[config.mk]
export PLATFORM = asap7
export DESIGN_NAME = branch_order_buf
export DESIGN_NICKNAME = d
export VERILOG_FILES = /design/src/rtl/bpd_pkg.sv /design/src/rtl/bob_ram.sv /design/src/rtl/branch_order_buf.sv
export SDC_FILE = /design/constraint.sdc
export NUM_CORES = 1
export LEC_CHECK = 0
export BUFFER_PORTS_ARGS = -buffer_cell BUFx2_ASAP7_75t_R
export CELL_PAD_IN_SITES_DETAIL_PLACEMENT = 0
export CELL_PAD_IN_SITES_GLOBAL_PLACEMENT = 1
export CORE_UTILIZATION = 30
export CORNER = TC
export DETAILED_ROUTE_END_ITERATION = 8
export PLACE_DENSITY_LB_ADDON = 0.12
export SLEW_MARGIN = 10
export SYNTH_ARGS = -nofsm -noshare
export SYNTH_HDL_FRONTEND = slang
export SYNTH_SLANG_ARGS = --single-unit
[constraint.sdc]
# times in ps, capacitances in fF
create_clock -name clock -period 654 [get_ports clock]
set_clock_uncertainty 20 [all_clocks]
set_input_delay 65.4 -clock clock [delete_from_list [all_inputs] [get_ports clock]]
set_output_delay 65.4 -clock clock [all_outputs]
set_load 2 [all_outputs]
[src/rtl/bpd_pkg.sv]
// Shared branch-predictor types and widths for the branch order buffer.
// BOB_CHOICE_UPD_EN adds the per-entry choice-update bits to bob_entry_t.
package bpd_pkg;
  localparam int PC_W    = 64;
  localparam int GHIST_W = 12;
  localparam int LHIST_W = 10;

  typedef struct packed {
    logic [PC_W-1:0]    pc;
    logic [GHIST_W-1:0] bhr;
    logic [LHIST_W-1:0] lochist;
    logic               pred;
`ifdef BOB_CHOICE_UPD_EN
    logic               ch_we;
    logic               ch_ud;
`endif
  } bob_entry_t;
endpackage

[src/rtl/bob_ram.sv]
// DEPTH x bob_entry_t register array: synchronous write, asynchronous read.
// Latency: write visible on the read port the cycle after the write edge; no reset.
import bpd_pkg::*;

module bob_ram #(
  parameter int DEPTH = 16
) (
  input  logic                     clock,
  input  logic                     we,
  input  logic [$clog2(DEPTH)-1:0] waddr,
  input  bob_entry_t               wdata,
  input  logic [$clog2(DEPTH)-1:0] raddr,
  output bob_entry_t               rdata
);
  bob_entry_t mem [DEPTH];

  always_ff @(posedge clock) begin
    if (we) mem[waddr] <= wdata;
  end

  assign rdata = mem[raddr];
endmodule

[src/rtl/branch_order_buf.sv]
// In-order buffer of in-flight conditional branches; retirement emits a registered update bundle.
// One alloc + one retire per cycle; alloc while full is dropped. Macro: BOB_CHOICE_UPD_EN.
import bpd_pkg::*;

module branch_order_buf #(
  parameter int DEPTH = 16
) (
  input  logic                       clock,
  input  logic                       reset_n,
  input  logic                       alloc_i,
  input  logic [PC_W-1:0]            alloc_pc_i,
  input  logic [GHIST_W-1:0]         alloc_bhr_i,
  input  logic [LHIST_W-1:0]         alloc_lochist_i,
  input  logic                       alloc_pred_i,
  input  logic                       alloc_ch_we_i,
  input  logic                       alloc_ch_ud_i,
  input  logic                       rt_valid_i,
  input  logic                       rt_brdir_i,
  input  logic                       ext_flush_i,
  output logic                       bob_full_o,
  output logic                       bob_empty_o,
  output logic [$clog2(DEPTH+1)-1:0] bob_count_o,
  output logic                       bob_valid_r_o,
  output logic [PC_W-1:0]            bob_pc_r_o,
  output logic [GHIST_W-1:0]         bob_bhr_r_o,
  output logic [LHIST_W-1:0]         bob_lochist_r_o,
  output logic                       bob_brdir_r_o,
  output logic                       bob_mispred_r_o,
  output logic                       bob_flush_r_o,
  output logic                       bob_ch_we_r_o,
  output logic                       bob_ch_ud_r_o,
  output logic                       bob_err_o
);
  localparam int PW = $clog2(DEPTH);
  localparam int CW = $clog2(DEPTH+1);

  logic [PW-1:0] head, tail, head_nxt, tail_nxt;
  logic [CW-1:0] count, count_nxt;
  logic          full_r, empty_r;
  logic          do_retire, do_alloc, mispred;
  bob_entry_t    wr_ent, rd_ent;

  always_comb begin
    wr_ent         = '0;
    wr_ent.pc      = alloc_pc_i;
    wr_ent.bhr     = alloc_bhr_i;
    wr_ent.lochist = alloc_lochist_i;
    wr_ent.pred    = alloc_pred_i;
`ifdef BOB_CHOICE_UPD_EN
    wr_ent.ch_we   = alloc_ch_we_i;
    wr_ent.ch_ud   = alloc_ch_ud_i;
`endif
  end

  bob_ram #(.DEPTH(DEPTH)) u_ram (
    .clock (clock),
    .we    (do_alloc),
    .waddr (tail),
    .wdata (wr_ent),
    .raddr (head),
    .rdata (rd_ent)
  );

  // Full/empty are the registered view of count, so fetch sees no input-to-output path.
  assign do_retire = rt_valid_i & ~empty_r & ~ext_flush_i;
  assign mispred   = do_retire & (rd_ent.pred ^ rt_brdir_i);
  assign do_alloc  = alloc_i & ~full_r & ~ext_flush_i & ~mispred;

  always_comb begin
    head_nxt  = head;
    tail_nxt  = tail;
    count_nxt = count;
    if (ext_flush_i) begin
      head_nxt  = '0;
      tail_nxt  = '0;
      count_nxt = '0;
    end else if (mispred) begin
      head_nxt  = head + PW'(1);
      tail_nxt  = head + PW'(1);
      count_nxt = '0;
    end else begin
      if (do_retire) head_nxt = head + PW'(1);
      if (do_alloc)  tail_nxt = tail + PW'(1);
      if (do_alloc & ~do_retire)      count_nxt = count + CW'(1);
      else if (~do_alloc & do_retire) count_nxt = count - CW'(1);
    end
  end

  logic ch_we_r, ch_ud_r;

  always_ff @(posedge clock or posedge reset_n) begin
    if (reset_n) begin
      head            <= '0;
      tail            <= '0;
      count           <= '0;
      full_r          <= 1'b0;
      empty_r         <= 1'b1;
      bob_valid_r_o   <= 1'b0;
      bob_pc_r_o      <= '0;
      bob_bhr_r_o     <= '0;
      bob_lochist_r_o <= '0;
      bob_brdir_r_o   <= 1'b0;
      bob_mispred_r_o <= 1'b0;
      ch_we_r         <= 1'b0;
      ch_ud_r         <= 1'b0;
      bob_err_o       <= 1'b0;
    end else begin
      head          <= head_nxt;
      tail          <= tail_nxt;
      count         <= count_nxt;
      full_r        <= (count_nxt == CW'(DEPTH));
      empty_r       <= (count_nxt == '0);
      bob_valid_r_o <= do_retire;
      bob_err_o     <= bob_err_o | (rt_valid_i & empty_r);
      if (do_retire) begin
        bob_pc_r_o      <= rd_ent.pc;
        bob_bhr_r_o     <= rd_ent.bhr;
        bob_lochist_r_o <= rd_ent.lochist;
        bob_brdir_r_o   <= rt_brdir_i;
        bob_mispred_r_o <= rd_ent.pred ^ rt_brdir_i;
`ifdef BOB_CHOICE_UPD_EN
        ch_we_r         <= rd_ent.ch_we;
        ch_ud_r         <= rd_ent.ch_ud;
`endif
      end
    end
  end

  assign bob_full_o    = full_r;
  assign bob_empty_o   = empty_r;
  assign bob_count_o   = count;
  assign bob_flush_r_o = bob_mispred_r_o & bob_valid_r_o;

`ifdef BOB_CHOICE_UPD_EN
  assign bob_ch_we_r_o = ch_we_r & bob_valid_r_o;
  assign bob_ch_ud_r_o = ch_ud_r & bob_valid_r_o;
`else
  // Choice table is trained elsewhere in this build; the holding regs stay at reset.
  assign bob_ch_we_r_o = 1'b0;
  assign bob_ch_ud_r_o = 1'b0 & ch_we_r & ch_ud_r;
`endif
endmodule

==> results of run 1 <==
-- power groups by stage --
stage / sequential, uW / clock (uW) / combinational (uW)
5_1_grt: 4860 / 2900 / 3210
6_report: 4810 / 2780 / 3040
2_1_floorplan: 4840 / 0 / 2610
4_1_cts: 4820 / 2820 / 3070
3_5_place_dp: 4910 / 0 / 2980
3_3_place_gp: 4900 / 0 / 2970
-- worst max path at each step --
stage	cells past startpoint	startpoint	slack (ps)	end
after global placement	10	head[1]$_DFFE_PP0P_	28	bob_pc_r_o[3]$_DFFE_PP0P_
after global routing	13	head[1]$_DFFE_PP0P_	4	u_ram.mem[7][71]$_DFFE_PP_
after CTS	10	head[1]$_DFFE_PP0P_	15	bob_pc_r_o[3]$_DFFE_PP0P_
after detailed placement	10	head[1]$_DFFE_PP0P_	26	bob_pc_r_o[3]$_DFFE_PP0P_
after floorplan	1	reset_n	168	bob_empty_o$_DFF_PP1_
final	13	head[0]$_DFFE_PP0P_	29	u_ram.mem[9][74]$_DFFE_PP_
-- logic make-up (layout without fill, tap and decap cells) --
family	Yosys count	count (layout)	synth area share, %
buffers and inverters	790	1028	7.32
xor gates and xnor gates	6	6	0.101
AOI/OAI and AO/OA	2721	2721	27.7
DFF	1497	1497	46.9
other	2	107	0.00921
and+or+nand+nor	1916	1916	17.9
-- cell type report --
type	count	area, um^2
Timing Repair Buffer	738	62.5
Fill cell	14317	2130
Clock inverter	14	1.57
Sequential cell	1497	446
Tap cell	626	18.3
Multi-Input combinational cell	4643	434
Tie cell	107	4.68
Inverter	119	5.48
Clock buffer	157	51.3
-- layer usage --
layer	global-route usage, %	wire length, um	share of wire [%]
M4	1.11	1170	4.6
M3	18.2	12500	49
M5	0.997	337	1.3
M6	0	0	0
M7	0	0	0
M2	22.2	11700	46
-- registers in the layout, indices dropped and copies added, names as in the netlist --
register         cells
bob_brdir_r_o        1
bob_valid_r_o        1
head                 4
bob_empty_o          1
bob_lochist_r_o     10
tail                 4
bob_bhr_r_o         12
bob_full_o           1
bob_count_o          5
bob_pc_r_o          64
bob_err_o            1
u_ram.mem         1392
bob_mispred_r_o      1
-- cell usage in the layout, fill, tap and decap left out, types with 4 or more instances in the layout --
cell type | synthesis | final
OR3x1 | 12 | 11
AO221x1 | 344 | 344
INVx5 | 0 | 4
OA211x2 | 13 | 13
NOR3x1 | 5 | 5
OR2x2 | 13 | 13
TIEHIx1 | 1 | 105
DFFHQNx1 | 1392 | 1392
BUFx10 | 1 | 34
DFFASRHQNx1 | 105 | 105
NAND2x1 | 112 | 112
AND3x1 | 90 | 90
BUFx4f | 4 | 10
OA21x2 | 91 | 91
XNOR2x2 | 5 | 5
BUFx24 | 0 | 97
INVx4 | 0 | 5
NOR2x1 | 1310 | 1310
INVx3 | 0 | 7
NOR3x2 | 10 | 10
AO21x1 | 2174 | 2174
BUFx3 | 116 | 80
BUFx16f | 0 | 9
AOI21x1 | 87 | 87
AND4x1 | 4 | 4
BUFx2 | 457 | 598
INVx1 | 119 | 113
AND2x2 | 353 | 353
BUFx6f | 36 | 64
-- repair_timing --
action                                  CTS  global route
endpoints found under the hold margin  1511             0
hold buffers                            386             0
gates resized for setup                   0             2
setup buffers                             0             0
setup endpoints to repair                 0            20
-- critical path, delay by kind of cell (launching register included) --
kind,cells,cell delay (ps)
AOI/OAI and AO/OA,4,154
buffers and inverters,5,172
DFF,1,96
and+or+nand+nor,4,138
-- metrics by stage --
step / hold WS [ps] / setup WS (ps) / area, um^2 / total power [uW]
6_report: 19.8 / 29.1 / 1020 / 10600
5_1_grt: 10.7 / 3.96 / 1020 / 11000
4_1_cts: 0.0573 / 15.4 / 1020 / 10700
3_5_place_dp: 38.1 / 25.9 / 943 / 7890
3_3_place_gp: 38.2 / 28.0 / 943 / 7880
2_1_floorplan: 36.1 / 168 / 954 / 7450
==> flow_summary.toml, run 1 <==
[setup_path]
r2r-start = "head[0]$_DFFE_PP0P_"
cp-start-kind = "flip-flop"
cp_slowest_cell = "DFFASRHQNx1"
r2r_end = "u_ram.mem[9][74]$_DFFE_PP_"
rr_worst_depth = 13
critPathKind = "flip-flop to flip-flop"
critical_path_required_ps = 746
reg2reg_slack_ps = 29
setup.worst_path.end_class = "flip-flop"
critPathMaxStageDelay_ps = 96
arrival_ps = 717
path_cells = "INVx4 > OA211x2 > OA33x2 > AO21x2 > AND3x2 > OR3x2 > BUFx10 > NOR3x2 > BUFx6f > BUFx3 > NOR2x1 > AO21x1 > BUFx2"
path_max_fanout = 18

[pwr]
power_frac_comb_pct = 28.6
p_clk_share_pct = 26.2
swShare_pct = 27.4
p_seq_share_pct = 45.3
p_switching_uw = 2910
power_per_cell_area_nw_per_um2 = 10400
p_leak_uw = 0.925
p_int_uw = 7720
peakVddDrop_uv = 3680

[cells_and_area]
areaGrowthSynthToFinish_pct = 7.80
final_util_pct = 32.4
drive_gt1_share_pct = 19.4
nets = 7296
final_cells = 7901
num_antenna_cells = 0

[routing]
routed_wl_um = 25700
vias = 62944
drt_iter0_markers = 1402
ant_nets = 0
first_pass_iters = 4
remaining_drc_errors = 0
wl_per_cell_um = 3.26
avgViaCountPerCell = 7.97

[synthesis]
synth_common_cells = "AO21x1 (2,174), DFFHQNx1 (1,392), NOR2x1 (1,310), BUFx2 (457), AND2x2 (353)"
synth_top_area_cell = "DFFHQNx1"
avgSynthCellArea_um2 = 0.137
ys_ff_latch = 1497
syn_area_um2 = 950
synth.area.top_cells = "DFFHQNx1 (43%), AO21x1 (20%), NOR2x1 (12%), AO221x1 (5.3%), DFFASRHQNx1 (4.2%)"
ys_seq_area_share_pct = 46.9
synth_warnings = 1
synth-main-ff-cell = "DFFHQNx1"
yosysMostFrequentCell = "AO21x1"
syn_inst = 6932
synth-async-reset-ratio_pct = 7.01
netlist.area_leader.share_pct = 42.7
synth.distinct_cells = 40

[hold_path]
min_path_type = "primary input to flip-flop"
hp-start = "alloc_lochist_i[8]"
hold_end = "u_ram.mem[15][9]$_DFFE_PP_"
holdPathStages = 5

[sta]
final_hold_viol_count = 0
fmax_mhz = 1600
finalMaxSlewViolations = 0
min_period_ps = 625
fin_setup_tns_ps = 0
min_period_over_period_pct = 95.6
rsz0062_at_grt = "no"
worstMarginPinSlew_ps = 238
setup_viol = 0
relSlewSlack_pct = 25.6

[place]
dp_cells = 7344
gp_congestion = 0.529
dp_hpwl_um = 14000
portBuffers = 190

[cts]
cts_buffer_depth = 4
cts_tree = "done"
clock-root-buffer = "BUFx16f"
insertion_delay_ps = 122
numCtsBuffers = 95
clkSinkCount = 1497
clk_pin_slew_ps = 17
htreeDepth = 3

[global_routing]
grt-ovfl-total = 0
grt_pass1_vias = 56242
grt_pass1_wl_um = 36600
grt_start_max_net_pins = 175
grt_usage_pct = 8.77

[floorplan]
core_um2 = 3160
initial_utilization_pct = 30.1
die_area_um2 = 3390
die_x_um = 58.3
io_pins = 195
rows = 208
die_h_um = 58.3

[job]
drv_cap = 0

[status]
status = "completed"
No activity file was read; power rests on OpenSTA's default activity.
==> run 2, diff against run 1 <==
--- a/config.mk
+++ b/config.mk
@@ -9,5 +9,5 @@
 export CELL_PAD_IN_SITES_DETAIL_PLACEMENT = 0
 export CELL_PAD_IN_SITES_GLOBAL_PLACEMENT = 1
-export CORE_UTILIZATION = 30
+export CORE_UTILIZATION = 35
 export CORNER = TC
 export DETAILED_ROUTE_END_ITERATION = 8
@@ -16,3 +16,5 @@
 export SYNTH_ARGS = -nofsm -noshare
 export SYNTH_HDL_FRONTEND = slang
+export SYNTH_HIERARCHICAL = 1
+export SYNTH_MINIMUM_KEEP_SIZE = 0
 export SYNTH_SLANG_ARGS = --single-unit
==> constraint.sdc (replaced) <==
# times in ps, capacitances in fF
create_clock -name clock -period 654 [get_ports clock]
set_clock_uncertainty 20 [all_clocks]
set_input_delay 130.8 -clock clock [delete_from_list [all_inputs] [get_ports clock]]
set_output_delay 130.8 -clock clock [all_outputs]
set_load 2 [all_outputs]
==> flow_summary.toml, run 2 <==
[status]
status = "completed"

[setup_path]
arrival_ps = 707
cp-start-kind = "flip-flop"
setup.worst_path.end_class = "flip-flop"
path_max_fanout = 92
rr_worst_depth = 10
r2r_end = "bob_bhr_r_o[11]$_DFFE_PP0P_"
critPathKind = "flip-flop to flip-flop"
critPathBufInv = 5
reg2reg_slack_ps = 17
critical_path_required_ps = 724
r2r-start = "head[0]$_DFFE_PP0P_"
cp_top_family = "buffers and inverters"
cp_slowest_cell = "OA211x2"
path_cells = "INVx4 > INVx8 > BUFx10 > BUFx24 > BUFx12f > OA211x2 > OA33x2 > AND2x4 > OR3x1 > OA21x2"
critPathMaxStageDelay_ps = 83
crit_path_start = "head[0]$_DFFE_PP0P_"

[sta]
min_period_ps = 637
finalMaxSlewViolations = 0
relSlewSlack_pct = 10.5
worstMarginPinSlew_ps = 286
final_hold_viol_count = 0
min_period_over_period_pct = 97.4
rsz0062_at_grt = "no"
setup_viol = 0
fmax_mhz = 1570
layout_setup_ws_ps = 17.1
fin_setup_tns_ps = 0

[synthesis]
syn_area_um2 = 989
syn_inst = 7725
netlist.area_leader.share_pct = 41.1
synth_common_cells = "NOR2x1 (1,403), AO21x1 (1,399), DFFHQNx1 (1,392), INVx1 (793), NAND2x1 (724)"
synth_comb_area_leader = "compound AO/OA/AOI/OAI gates"
synth.area.top_cells = "DFFHQNx1 (41%), NOR2x1 (12%), AO21x1 (12%), OA211x2 (8.1%), NAND2x1 (6.4%)"
ys_seq_area_share_pct = 45.1
synth-compound-area-share_pct = 24.0
synth-async-reset-ratio_pct = 7.01
avgSynthCellArea_um2 = 0.128
synth.distinct_cells = 43
synth_adder_area_share_pct = 0
ys_ff_latch = 1497
synth_warnings = 33
yosysMostFrequentCell = "NOR2x1"
synth_top_area_cell = "DFFHQNx1"
synth-main-ff-cell = "DFFHQNx1"
yosys.area_share.simple_pct = 21.5
synth_xor_area_share_pct = 0.146

[pwr]
power.total_uw = 10100
power_per_cell_area_nw_per_um2 = 9660
p_switching_uw = 2690
peakVddDrop_uv = 3260
p_clk_share_pct = 26.0
p_int_uw = 7360
p_seq_share_pct = 46.0
swShare_pct = 26.7
power_frac_comb_pct = 27.9
p_leak_uw = 0.947

[floorplan]
io_pins = 195
die_x_um = 55.2
rows = 196
core_um2 = 2810
initial_utilization_pct = 35.2
die_area_um2 = 3040
die_h_um = 55.2

[routing]
vias = 62648
ant_nets = 0
m4WireLength_um = 1130
wl_per_cell_um = 2.86
drt_iter0_markers = 1845
dr_wl_m3_um = 10800
routed_wl_um = 23600
first_pass_iters = 4
remaining_drc_errors = 0
wl_m2_um = 11100
avgViaCountPerCell = 7.60

[cells_and_area]
drive_gt1_share_pct = 20.5
fillerInstances = 13376
top_regs = "u_ram/mem x1392, bob_pc_r_o x64, bob_bhr_r_o x12"
multiInputGateArea_um2 = 451
areaGrowthSynthToFinish_pct = 5.18
num_antenna_cells = 0
layout_commonest_cell = "NOR2x1"
largest_reg_flops = 1392
final_cell_mix = "NOR2x1 (1,403), AO21x1 (1,399), DFFHQNx1 (1,392), INVx1 (789), NAND2x1 (724)"
final-seq-area_um2 = 446
nets = 7672
regMostFlops = "u_ram/mem"
final_area_um2 = 1040

[global_routing]
grt-busiest-layer = "M2"
grt_start_max_net_pins = 159
grt_pass1_vias = 56188
grt-ovfl-total = 0
global_route.usage.m3_pct = 17.8
grt_pass1_wl_um = 34200
use_m2_pct = 23.1
grt_usage_pct = 9.01
use_m4_pct = 1.70

[place]
dp_hpwl_um = 13200
portBuffers = 190
dpl_worst_slack_ps = 39.1
dpl_cell_area_um2 = 988
gp_congestion = 0.530

[cts]
clkSinkCount = 1497
cts_buffer_depth = 3
numCtsBuffers = 89
clk_pin_slew_ps = 16
insertion_delay_ps = 106
htreeDepth = 3
clock-root-buffer = "BUFx16f"
cts_tree = "done"

[job]
drv_cap = 0

[hold_path]
min_path_type = "primary input to asynchronous set/reset pin"
[run 2: changes by cell type in the layout (fill, tap and decap cells not counted), moves of 14 or more]
cell / delta
BUFx2: -394
AOI21x1: -86
AND3x1: -79
NOR2x1: +93
NAND2x1: +612
AND2x2: -333
OR5x1: +14
INVx1: +676
AND2x4: +72
AO21x1: -775
OA211x2: +673
AO221x1: -342
OR3x1: +101
OA33x2: +142
[run 2: layout make-up]
type	instances	share of cell area, %
flip-flops and latches	1497	42.9
clock inverters	16	0.167
well taps	590	1.65
multi-input cells	4738	43.4
tie cells	107	0.450
repair buffers	347	3.54
inverters	797	3.38
clock buffers	147	4.55
[run 2: per-stage QoR]
step | util [%] | hold slack [ps] | instances
after floorplan | - | 39.4 | 7830
after global placement | 35.2 | 45.4 | 8068
final | 37.0 | 29.1 | 8239
after detailed placement | 35.2 | 46.8 | 8068
after global routing | 37.0 | 17.7 | 8239
after CTS | 36.9 | 5.46 | 8231
[run 2: power by group through the flow]
stage | combinational (uW) | clock [uW] | sequential [uW]
5_1_grt | 2960 | 2740 | 4670
6_report | 2800 | 2620 | 4630
2_1_floorplan | 2470 | 0 | 4680
4_1_cts | 2810 | 2660 | 4630
3_5_place_dp | 2790 | 0 | 4720
3_3_place_gp | 2790 | 0 | 4720
[run 2: repair_timing]
item / 4_1_cts / 5_1_grt
resized for setup: 0 / 4
endpoints found under the setup margin: 0 / 49
hold buffers: 0 / 0
setup buffers: 0 / 2
[run 2: cell families (layout without fill, tap and decap cells)]
kind of cell           Yosys count  in the layout
AND/OR/NAND/NOR               2376           2376
AO/OA/AOI/OAI                 2353           2353
flip-flops                    1497           1497
other                            2            107
XOR/XNOR                         9              9
buffers and inverters         1488           1307
[run 2: worst max-delay path by stage]
stage | to | slack (ps) | depth (start not counted)
3_5_place_dp | u_ram/mem[10][63]$_DFFE_PP_ | 39 | 13
6_report | bob_bhr_r_o[11]$_DFFE_PP0P_ | 17 | 10
2_1_floorplan | u_ram/mem[13][10]$_DFFE_PP_ | 75 | 16
4_1_cts | u_ram/mem[10][59]$_DFFE_PP_ | 30 | 13
3_3_place_gp | u_ram/mem[10][59]$_DFFE_PP_ | 43 | 13
5_1_grt | bob_bhr_r_o[11]$_DFFE_PP0P_ | 9 | 10
[run 2: metal layers]
| metal | vias to the layer above | part of all wire (%) |
|---|---|---|
| M1 | 25058 | - |
| M5 | 4 | 2.3 |
| M4 | 267 | 4.8 |
| M2 | 35416 | 47 |
| M3 | 1903 | 46 |
| M7 | - | 0 |
| M6 | 0 | 0.030 |
==> run 3, diff against run 2 <==
- CORE_UTILIZATION: 35 -> 40
- SKIP_LAST_GASP: not set -> 1
==> flow_summary.toml, run 3 (synthesis gave the netlist of run 2 again) <==
[status]
status = "completed"

[cells_and_area]
final-seq-area_um2 = 446
num_antenna_cells = 0
nets = 7706
largest_reg_flops = 1392
fillerInstances = 12097
layout_commonest_cell = "NOR2x1"
drive_gt1_share_pct = 20.9
top_regs = "u_ram/mem x1392, bob_pc_r_o x64, bob_bhr_r_o x12"
final_cell_mix = "NOR2x1 (1,403), AO21x1 (1,399), DFFHQNx1 (1,392), INVx1 (789), NAND2x1 (724)"
areaGrowthSynthToFinish_pct = 5.08
multiInputGateArea_um2 = 451
regMostFlops = "u_ram/mem"

[place]
gp_congestion = 0.542
dp_hpwl_um = 13200
portBuffers = 190

[routing]
remaining_drc_errors = 0
wl_m2_um = 10400
wl_per_cell_um = 2.78
drt_iter0_markers = 1824
ant_nets = 0
dr_wl_m3_um = 10600
m4WireLength_um = 1250
avgViaCountPerCell = 7.76
vias = 63212
first_pass_iters = 4
routed_wl_um = 22600

[sta]
relSlewSlack_pct = 1.86
final_hold_viol_count = 0
setup_viol = 0
fin_setup_tns_ps = 0
min_period_ps = 641
min_period_over_period_pct = 98.0
fmax_mhz = 1560
worstMarginPinSlew_ps = 314
finalMaxSlewViolations = 0
whs_ps = 37.5
rsz0062_at_grt = "no"

[setup_path]
critical_path_required_ps = 723
critPathMaxStageDelay_ps = 88
path_cells = "INVx5 > NAND2x1 > OA211x2 > OA33x2 > AND2x4 > XOR2x2 > AO21x1 > NOR2x1 > AND3x1 > AND3x1 > BUFx6f > NOR2x1 > AO21x1"
path_max_fanout = 56
crit_path_start = "head[1]$_DFFE_PP0P_"
cp_slowest_cell = "DFFASRHQNx1"
arrival_ps = 710
cp_top_family = "simple AND/OR/NAND/NOR gates"
critPathKind = "flip-flop to flip-flop"
cp-start-kind = "flip-flop"
r2r-start = "head[1]$_DFFE_PP0P_"
critPathBufInv = 2
setup.worst_path.end_class = "flip-flop"

[floorplan]
die_x_um = 51.7
rows = 183
die_h_um = 51.7
initial_utilization_pct = 40.3
io_pins = 195
die_area_um2 = 2670
core_um2 = 2450

[pwr]
p_int_uw = 7360
p_leak_uw = 0.952
power_per_cell_area_nw_per_um2 = 9670
peakVddDrop_uv = 3900
p_seq_share_pct = 46.1
power_frac_comb_pct = 27.9
p_clk_share_pct = 26.0
swShare_pct = 26.7
p_switching_uw = 2680

[cts]
post-cts-setup-buffers = 0
cts_buffer_depth = 3
numCtsBuffers = 87
htreeDepth = 3
clk_pin_slew_ps = 16
clock-root-buffer = "BUFx16f"
ctsHoldBuffers = 0
clkSinkCount = 1497
insertion_delay_ps = 102
cts_tree = "done"
cts_resized = 0

[job]
drv_cap = 0

[global_routing]
grt_pass1_wl_um = 33100
grt_usage_pct = 9.84
grt_pass1_vias = 55887
grt-ovfl-total = 0
grt_start_max_net_pins = 158

[hold_path]
min_path_type = "primary input to asynchronous set/reset pin"
## run 3: stage by stage
| step | instances | total power [uW] | area [um^2] | worst slack [ps] | util (%) |
|---|---|---|---|---|---|
| floorplan | 7830 | 7140 | 993 | 74.5 | - |
| global placement | 7973 | 7520 | 987 | 26.3 | 40.2 |
| detailed placement | 7974 | 7520 | 987 | 22.5 | 40.2 |
| CTS | 8135 | 10100 | 1040 | 13.1 | 42.2 |
| global route | 8141 | 10300 | 1040 | 0.146 | 42.3 |
| finish | 8141 | 10000 | 1040 | 13.3 | 42.3 |
## run 3: path summary, 6_finish.rpt
path | slack (ps) | cells past startpoint | end
max | 13 | 13 | u_ram/mem[12][82]$_DFFE_PP_
min | 38 | 2 | head[3]$_DFFE_PP0P_
max reg2reg | 13 | 13 | u_ram/mem[12][82]$_DFFE_PP_
min reg2reg | 48 | 2 | bob_err_o$_DFF_PP0_
max in group asynchronous | 459 | 4 | bob_bhr_r_o[2]$_DFFE_PP0P_
min in group clock | 44 | 2 | bob_err_o$_DFF_PP0_
## run 3: final cells by class
type                            count  share of cell area, %
Clock buffer                      143                   4.53
Clock inverter                     18                  0.188
Inverter                          797                   3.38
Multi-Input combinational cell   4738                   43.5
Sequential cell                  1497                   42.9
Tap cell                          458                   1.29
Tie cell                          107                  0.450
Timing Repair Buffer              383                   3.81
## run 3: power groups by stage
stage / clock, uW / sequential [uW] / combinational (uW)
floorplan: 0 / 4680 / 2470
global placement: 0 / 4720 / 2800
detailed placement: 0 / 4720 / 2790
CTS: 2640 / 4640 / 2810
global route: 2720 / 4670 / 2960
finish: 2610 / 4630 / 2810
## run 3: per-layer routing
layer / part of all wire [%] / vias to the layer above / track usage (%)
M7: 0 / - / 0
M6: 0 / 0 / 0
M1: - / 25126 / -
M3: 47 / 2209 / 19.7
M5: 1.9 / 0 / 1.49
M4: 5.5 / 266 / 1.58
M2: 46 / 35611 / 25.2
